**src/rtl/rv_pl_wrapper.sv**
```systemverilog
// Five-stage in-order RV32I subset pipeline (rv_pl) and its memory-facing wrapper.
// Word-addressed instruction/data ports; data memory read is synchronous, result used in W.
package rv_pl_pkg;
    localparam logic [31:0] NOP_INSTR  = 32'h0000_0013;
    localparam logic [31:0] HALT_INSTR = 32'h0000_006F;

    typedef enum logic [2:0] {ALU_ADD, ALU_SUB, ALU_AND, ALU_OR, ALU_SLT} alu_op_e;

    typedef struct packed {
        logic [31:0] instr;
        logic [31:0] pc;
    } if_id_t;

    typedef struct packed {
        logic        reg_write;
        logic        mem_read;
        logic        mem_write;
        logic        branch;
        logic        jump;
        logic        halt;
        logic        alu_src;
        alu_op_e     alu_op;
        logic [4:0]  rs1;
        logic [4:0]  rs2;
        logic [4:0]  rd;
        logic [31:0] rs1_val;
        logic [31:0] rs2_val;
        logic [31:0] imm;
        logic [31:0] pc;
    } id_ex_t;

    typedef struct packed {
        logic        reg_write;
        logic        mem_read;
        logic        mem_write;
        logic [4:0]  rd;
        logic [31:0] result;
        logic [31:0] wdata;
    } ex_mem_t;

    typedef struct packed {
        logic        reg_write;
        logic        mem_read;
        logic [4:0]  rd;
        logic [31:0] result;
    } mem_wb_t;
endpackage

module rv_pl
    import rv_pl_pkg::*;
(
    input  logic        clk,
    input  logic        rst_n,
    input  logic [31:0] imem_dout,
    input  logic [31:0] dmem_dout,
    output logic [31:0] f_pc,
    output logic        d_mem_write_c,
    output logic        e_mem_write,
    output logic        e_flush_c,
    output logic [31:0] m_alu_result,
    output logic        m_mem_write,
    output logic [31:0] m_write_data,
    output logic        done
);
    logic [31:0] pc_q, pc_d;
    if_id_t      d_q, d_d;
    id_ex_t      e_q, e_d, dec;
    ex_mem_t     m_q, m_d;
    mem_wb_t     w_q, w_d;
    logic        done_q, done_d;
    logic [31:0] rf_q [32];

    logic [31:0] d_ins, w_value, fwd_a, fwd_b, alu_b, alu_y, target;
    logic        w_we, taken, stall;

    assign d_ins   = d_q.instr;
    assign w_we    = w_q.reg_write && (w_q.rd != 5'd0);
    assign w_value = w_q.mem_read ? dmem_dout : w_q.result;

    // Decode; register reads see a same-cycle W write
    always_comb begin
        dec         = '0;
        dec.rs1     = d_ins[19:15];
        dec.rs2     = d_ins[24:20];
        dec.rd      = d_ins[11:7];
        dec.pc      = d_q.pc;
        dec.imm     = {{20{d_ins[31]}}, d_ins[31:20]};
        dec.rs1_val = rf_q[dec.rs1];
        dec.rs2_val = rf_q[dec.rs2];
        if (dec.rs1 == 5'd0)                     dec.rs1_val = '0;
        else if (w_we && (w_q.rd == dec.rs1))    dec.rs1_val = w_value;
        if (dec.rs2 == 5'd0)                     dec.rs2_val = '0;
        else if (w_we && (w_q.rd == dec.rs2))    dec.rs2_val = w_value;
        case (d_ins[6:0])
            7'b0110011: begin
                dec.reg_write = 1'b1;
                case (d_ins[14:12])
                    3'b000:  dec.alu_op = d_ins[30] ? ALU_SUB : ALU_ADD;
                    3'b010:  dec.alu_op = ALU_SLT;
                    3'b110:  dec.alu_op = ALU_OR;
                    3'b111:  dec.alu_op = ALU_AND;
                    default: dec.reg_write = 1'b0;
                endcase
            end
            7'b0010011: begin
                dec.reg_write = 1'b1;
                dec.alu_src   = 1'b1;
                case (d_ins[14:12])
                    3'b000:  dec.alu_op = ALU_ADD;
                    3'b010:  dec.alu_op = ALU_SLT;
                    3'b110:  dec.alu_op = ALU_OR;
                    3'b111:  dec.alu_op = ALU_AND;
                    default: dec.reg_write = 1'b0;
                endcase
            end
            7'b0000011: if (d_ins[14:12] == 3'b010) begin
                dec.reg_write = 1'b1;
                dec.mem_read  = 1'b1;
                dec.alu_src   = 1'b1;
            end
            7'b0100011: if (d_ins[14:12] == 3'b010) begin
                dec.mem_write = 1'b1;
                dec.alu_src   = 1'b1;
                dec.imm       = {{20{d_ins[31]}}, d_ins[31:25], d_ins[11:7]};
            end
            7'b1100011: if (d_ins[14:12] == 3'b000) begin
                dec.branch = 1'b1;
                dec.imm    = {{19{d_ins[31]}}, d_ins[31], d_ins[7], d_ins[30:25], d_ins[11:8], 1'b0};
            end
            7'b1101111: begin
                dec.jump      = 1'b1;
                dec.reg_write = 1'b1;
                dec.halt      = (d_ins == HALT_INSTR);
                dec.imm       = {{11{d_ins[31]}}, d_ins[31], d_ins[19:12], d_ins[20], d_ins[30:21], 1'b0};
            end
            default: ;
        endcase
    end

    // Execute: M result beats W result beats the value read in D
    always_comb begin
        fwd_a = e_q.rs1_val;
        fwd_b = e_q.rs2_val;
        if (m_q.reg_write && (m_q.rd != 5'd0) && (m_q.rd == e_q.rs1)) fwd_a = m_q.result;
        else if (w_we && (w_q.rd == e_q.rs1))                          fwd_a = w_value;
        if (m_q.reg_write && (m_q.rd != 5'd0) && (m_q.rd == e_q.rs2)) fwd_b = m_q.result;
        else if (w_we && (w_q.rd == e_q.rs2))                          fwd_b = w_value;
        alu_b = e_q.alu_src ? e_q.imm : fwd_b;
        alu_y = fwd_a + alu_b;
        case (e_q.alu_op)
            ALU_SUB: alu_y = fwd_a - alu_b;
            ALU_AND: alu_y = fwd_a & alu_b;
            ALU_OR:  alu_y = fwd_a | alu_b;
            ALU_SLT: alu_y = {31'b0, ($signed(fwd_a) < $signed(alu_b))};
            default: alu_y = fwd_a + alu_b;
        endcase
        target = e_q.pc + e_q.imm;
        taken  = e_q.jump || (e_q.branch && (fwd_a == fwd_b));
        stall  = e_q.mem_read && (e_q.rd != 5'd0) && ((e_q.rd == dec.rs1) || (e_q.rd == dec.rs2));
    end

    // Pipeline advance; a taken branch overrides a load-use stall
    always_comb begin
        pc_d        = pc_q + 32'd4;
        d_d.instr   = imem_dout;
        d_d.pc      = pc_q;
        e_d         = dec;
        m_d.reg_write = e_q.reg_write;
        m_d.mem_read  = e_q.mem_read;
        m_d.mem_write = e_q.mem_write;
        m_d.rd        = e_q.rd;
        m_d.result    = e_q.jump ? (e_q.pc + 32'd4) : alu_y;
        m_d.wdata     = fwd_b;
        w_d.reg_write = m_q.reg_write;
        w_d.mem_read  = m_q.mem_read;
        w_d.rd        = m_q.rd;
        w_d.result    = m_q.result;
        done_d        = done_q | e_q.halt;
        if (taken) begin
            pc_d      = target;
            d_d.instr = NOP_INSTR;
            d_d.pc    = '0;
            e_d       = '0;
        end else if (stall) begin
            pc_d = pc_q;
            d_d  = d_q;
            e_d  = '0;
        end
    end

    always_ff @(posedge clk or posedge rst_n) begin
        if (rst_n) begin
            pc_q      <= '0;
            d_q.instr <= NOP_INSTR;
            d_q.pc    <= '0;
            e_q       <= '0;
            m_q       <= '0;
            w_q       <= '0;
            done_q    <= 1'b0;
        end else begin
            pc_q   <= pc_d;
            d_q    <= d_d;
            e_q    <= e_d;
            m_q    <= m_d;
            w_q    <= w_d;
            done_q <= done_d;
        end
    end

    always_ff @(posedge clk or posedge rst_n) begin
        if (rst_n) begin
            for (int i = 0; i < 32; i++) rf_q[i] <= '0;
        end else if (w_we) begin
            rf_q[w_q.rd] <= w_value;
        end
    end

    assign f_pc          = pc_q;
    assign d_mem_write_c = dec.mem_write;
    assign e_mem_write   = e_q.mem_write;
    assign e_flush_c     = taken;
    assign m_alu_result  = m_q.result;
    assign m_mem_write   = m_q.mem_write;
    assign m_write_data  = m_q.wdata;
    assign done          = done_q;
endmodule

module rv_pl_wrapper (
    input  logic        clk,
    input  logic        rst_n,
    output logic [31:0] imem_addr,
    input  logic [31:0] imem_dout,
    output logic [31:0] dmem_addr,
    output logic [3:0]  dmem_we,
    output logic [31:0] dmem_din,
    input  logic [31:0] dmem_dout,
    output logic        done_flag
);
    logic [31:0] f_pc, m_alu_result, m_write_data;
    logic        d_mem_write_c, e_mem_write, e_flush_c, m_mem_write;
    logic        unused_core;

    rv_pl rv_pl (
        .clk          (clk),
        .rst_n        (rst_n),
        .imem_dout    (imem_dout),
        .dmem_dout    (dmem_dout),
        .f_pc         (f_pc),
        .d_mem_write_c(d_mem_write_c),
        .e_mem_write  (e_mem_write),
        .e_flush_c    (e_flush_c),
        .m_alu_result (m_alu_result),
        .m_mem_write  (m_mem_write),
        .m_write_data (m_write_data),
        .done         (done_flag)
    );

    // Only a 14-bit byte range is decoded; the rest wraps
    assign imem_addr = {20'b0, f_pc[13:2]};
    assign dmem_addr = {20'b0, m_alu_result[13:2]};
    assign dmem_we   = m_mem_write ? 4'b1111 : 4'b0000;
    assign dmem_din  = m_write_data;

    assign unused_core = ^{f_pc[31:14], f_pc[1:0], m_alu_result[31:14], m_alu_result[1:0],
                           d_mem_write_c, e_mem_write, e_flush_c};
endmodule

```
**config.mk**
```make
export PLATFORM = ihp-sg13g2
export DESIGN_NAME = rv_pl_wrapper
export DESIGN_NICKNAME = d
export VERILOG_FILES = /design/src/rtl/rv_pl_wrapper.sv
export SDC_FILE = /design/constraint.sdc
export NUM_CORES = 2
export LEC_CHECK = 0
export BUFFER_PORTS_ARGS = -buffer_cell sg13g2_buf_2
export CORE_UTILIZATION = 35
export DETAILED_ROUTE_END_ITERATION = 6
export PLACE_DENSITY = 0.49
export SLEW_MARGIN = 25
export SYNTH_ARGS = -nofsm -noshare
export SYNTH_HDL_FRONTEND = slang
export SYNTH_SLANG_ARGS = --single-unit
```
**constraint.sdc**
```tcl
create_clock -name clk -period 31.6 [get_ports clk]
set_input_delay 6.32 -clock clk [delete_from_list [all_inputs] [get_ports clk]]
set_output_delay 6.32 -clock clk [all_outputs]
set_load 0.005 [all_outputs]
```
==> impl_results.md <==
- CP Cell Sequence: buf_2 -> a21oi_1 -> nand3_1 -> nand3_1 -> nand2_1 -> xnor2_1 -> nand4_1 -> nor4_1 -> nand4_1 -> nor4_1 -> nor2_1 -> buf_1 -> inv_1 -> buf_1 -> buf_1 -> buf_1 -> buf_1 -> buf_1 -> buf_1 -> nor2_1
- Drt drc: 0
- Max Fclk: 100 MHz
- Global-route usage over all layers: 10.9%
- Port buffer count: about 130
- # IOs: about 170
- Via count: 60900
- CTS Buffer Depth: 4
- Combinational Power Share: 11.5%
- Nets: 8193
- Initial antenna violation count: 3
- Crit path time final: 9960 ps
- R2r startpoint: rv_pl.w_q[36]$_DFF_PP0_
- Critical Path End Type: flip-flop
- Post-synthesis cell count: roughly 7600
- FF-to-FF End: rv_pl.d_ins[20]$_DFFE_PP0P_
- Total congestion overflow after global routing: 0
- GPL Wtd Cong: ~0.49
- Antenna viol nets, final: 0
- HPWL after detailed placement: about 300000 µm
- Max-fanout violation count: 1
- Syn Std Cell Area: ~140000 µm²
- Placed cell area: ~140000 µm²
- Post-cts sizing count: 0
- Area contributors post-synth: dfrbpq_1 48%, mux4_1 13%, a21oi_1 6.3%
- Worst Path Required: 31940 ps
- Die height: 660 µm
- Critical path type: input port to flip-flop
- Worst r2r path cells: 26
- TritonCTS clock tree: built
- CP startpoint: dmem_dout[11]
- Cell accounting for the most synthesized area: dfrbpq_1
- Core box area: 389000 µm²
- Number of global-route vias before repair: between 60000 and 70000
- CTS sink count: 1342
- Row count: 165
- TAP cells: 0
- Hold Path Class: flip-flop to flip-flop
- Synth cell types: 38
- Starting Density: 35.1%
- Crit share post-route: between 30% and 40%
- Mapped Avg Cell Area: around 18 µm²
- Reg clk slew, reported paths: about 20 ps
- First-pass GRT wire length: about 530000 µm
- Yosys warning count: 1
- Internal power: roughly 3.5 mW
- Failing checks: fanout limit
- Fin. max-slew vios: 0
- Peak VDD IR: between 1500 and 2000 µV
- Register share of total power: 52.0%
- Deepest level of the CTS H-tree: 5
- Clock root cell: buf_16
- Fraction of layout instances using a drive strength above 1: around 4.6%
- Clk network pwr share: 36.5%
- Post-synthesis sequential area ratio: between 40% and 50%
- Final hold vios: 0
- Setup violators final: 0
- Clock skew: approximately 18 ps
- Synth top area share: 48.1%
- Largest net degree at the start of global routing: 17
- Num CTS Buffers: ~220
- Hold depth: 0
- Max_slew headroom: roughly two thirds
- Vias/cell: about 7.5
- Slew @ Worst Pin: 875 ps
- Pwr Density: around 30 nW/µm²
- Clock Latency Late Sink: about 470 ps
- Post-route cell area: approximately 150000 µm²
- P_leak: 16000 nW
- Startpoint Class: input port
- Unrepaired setup endpoints after global routing: false
- Flops & latches, synth: roughly 1300
- Psw: just over 0.9 mW
- Reg2Reg Setup Slack: 26450 ps
- Max stage delay on crit path: roughly 460 ps
- Hold Buf Count CTS: 0
- Area grow syn2layout: 8.54%
- Max Cap Violations: 0
- Pre-antenna DRT Iters: 5
- Critical path fanouts, max: 8
- Final WL: approximately 380000 µm
- Most used cell, CP: buf_1
- WL/cell: 46.6 µm
- Slowest stage cell, crit path: nor4_1
- Die W: between 600 and 700 µm
- Die area: approximately 440000 µm²
- Setup TNS: 0 ps
- Post-CTS Setup Bufs: 0
- Status: finished with violations
- Hold_sp: rv_pl.e_q[152]$_DFF_PP0_
- Iteration-0 DRC Markers: 4092
- Power, Total: 4.40 mW
- CP arrival: about 10000 ps
- Switching portion of total power: about a fifth
- Worst Hold End: rv_pl.m_q[71]$_DFF_PP0_
worst max-delay path: cells and delay by family:
family / cells / cell delay, ps
and+or+nand+nor: 9 / 1880
buffers and inverters: 9 / 1360
AOI/OAI and AO/OA: 1 / 440
xor gates and xnor gates: 1 / 250
metal layers:
metal,share of wire (%),up-vias,routed length [µm],global-route usage (%)
Metal2,50,30200,188000,25.3
Metal4,3.6,37,13800,0.253
Metal1,-,29100,-,-
Metal5,0.18,-,682,0.0473
Metal3,47,1639,177000,18.4
cells in the final DEF (no fill, tap or decap), types with 135 or more instances in the layout:
master    synthesis  routed
buf_16            0     225
dfrbpq_1       1342    1342
buf_1           878    1118
mux2_1          273     273
nor2_1          990     990
a21oi_1         954     954
nand2_1         647     647
mux4_1          450     450
xnor2_1         161     161
o21ai_1         609     609
a221oi_1        143     143
nor2b_1         135     135
flip-flops by register name (all words and copies together) (netlist names):
register            flops
rv_pl.done              1
rv_pl.e_q             141
rv_pl.m_alu_result     32
rv_pl.f_pc             32
rv_pl.m_write_data     32
rv_pl.rf_q            992
rv_pl.e_mem_write       1
rv_pl.d_q              32
rv_pl.w_q              39
rv_pl.d_ins            32
rv_pl.m_mem_write       1
rv_pl.m_q               7
stage by stage:
step                cells  util (%)  hold slack, ps  setup slack, ps
finish               8135      38.1             194            21640
global route         8134      38.1             202            21410
CTS                  8134      38.1             194            21790
detailed placement   7908      35.5             189            21180
global placement     7908      35.5             185            21200
floorplan            7676         -             184             2620
final cells by class:
type | instances | area, µm²
Clock inverter | 1 | 7.26
Tie cell | 40 | 290
Multi-Input combinational cell | 5147 | 62200
Antenna cell | 1 | 5.44
Fill cell | 23900 | 241000
Inverter | 135 | 742
Sequential cell | 1342 | 65700
Clock buffer | 225 | 10200
Timing Repair Buffer | 1244 | 9260
synthesized netlist by cell type (all sizes together):
cell type     n
a21o         70
a21oi       962
a221oi      143
a22oi       118
and2        101
and3         21
and4         11
buf        1012
dfrbpq     1342
inv         135
mux2        273
mux4        450
nand2       651
nand2b       70
nand3       105
nand3b        4
nand4        45
nor2        993
nor2b       135
nor3         86
nor4         23
o21ai       609
or2          31
or3           3
or4           5
tielo         1
xnor2       161
xor2         77
logic make-up (layout without fill, tap and decap cells):
family          count (synthesis)  in the layout  share of synthesized area (%)
simple gates                 2284           2284                           13.3
other cells                     1             41                        0.00530
compound gates               1902           1902                           13.6
buf+inv                      1147           1605                           6.45
flops                        1342           1342                           48.1
xor+xnor                      238            238                           2.53
mux                           723            723                           16.2
power by group through the flow:
stage | combinational (mW) | clock, mW | sequential (mW)
after floorplan | 0.382 | 0 | 2.44
after global placement | 0.500 | 0 | 2.30
after detailed placement | 0.502 | 0 | 2.30
after CTS | 0.504 | 1.59 | 2.29
after global routing | 0.550 | 1.66 | 2.30
final | 0.506 | 1.60 | 2.29
how the worst max path moves through the flow:
| stage | to | slack, ps | depth (start not counted) |
|---|---|---|---|
| floorplan | rv_pl.d_ins[0]$_DFFE_PP1P_ | 2620 | 1 |
| global route | rv_pl.d_ins[7]$_DFFE_PP0P_ | 21410 | 20 |
| global placement | rv_pl.d_ins[20]$_DFFE_PP0P_ | 21200 | 20 |
| detailed placement | rv_pl.d_ins[20]$_DFFE_PP0P_ | 21180 | 20 |
| finish | rv_pl.d_ins[20]$_DFFE_PP0P_ | 21640 | 20 |
| CTS | rv_pl.d_ins[20]$_DFFE_PP0P_ | 21790 | 20 |
(Power assumes the default switching activity.)
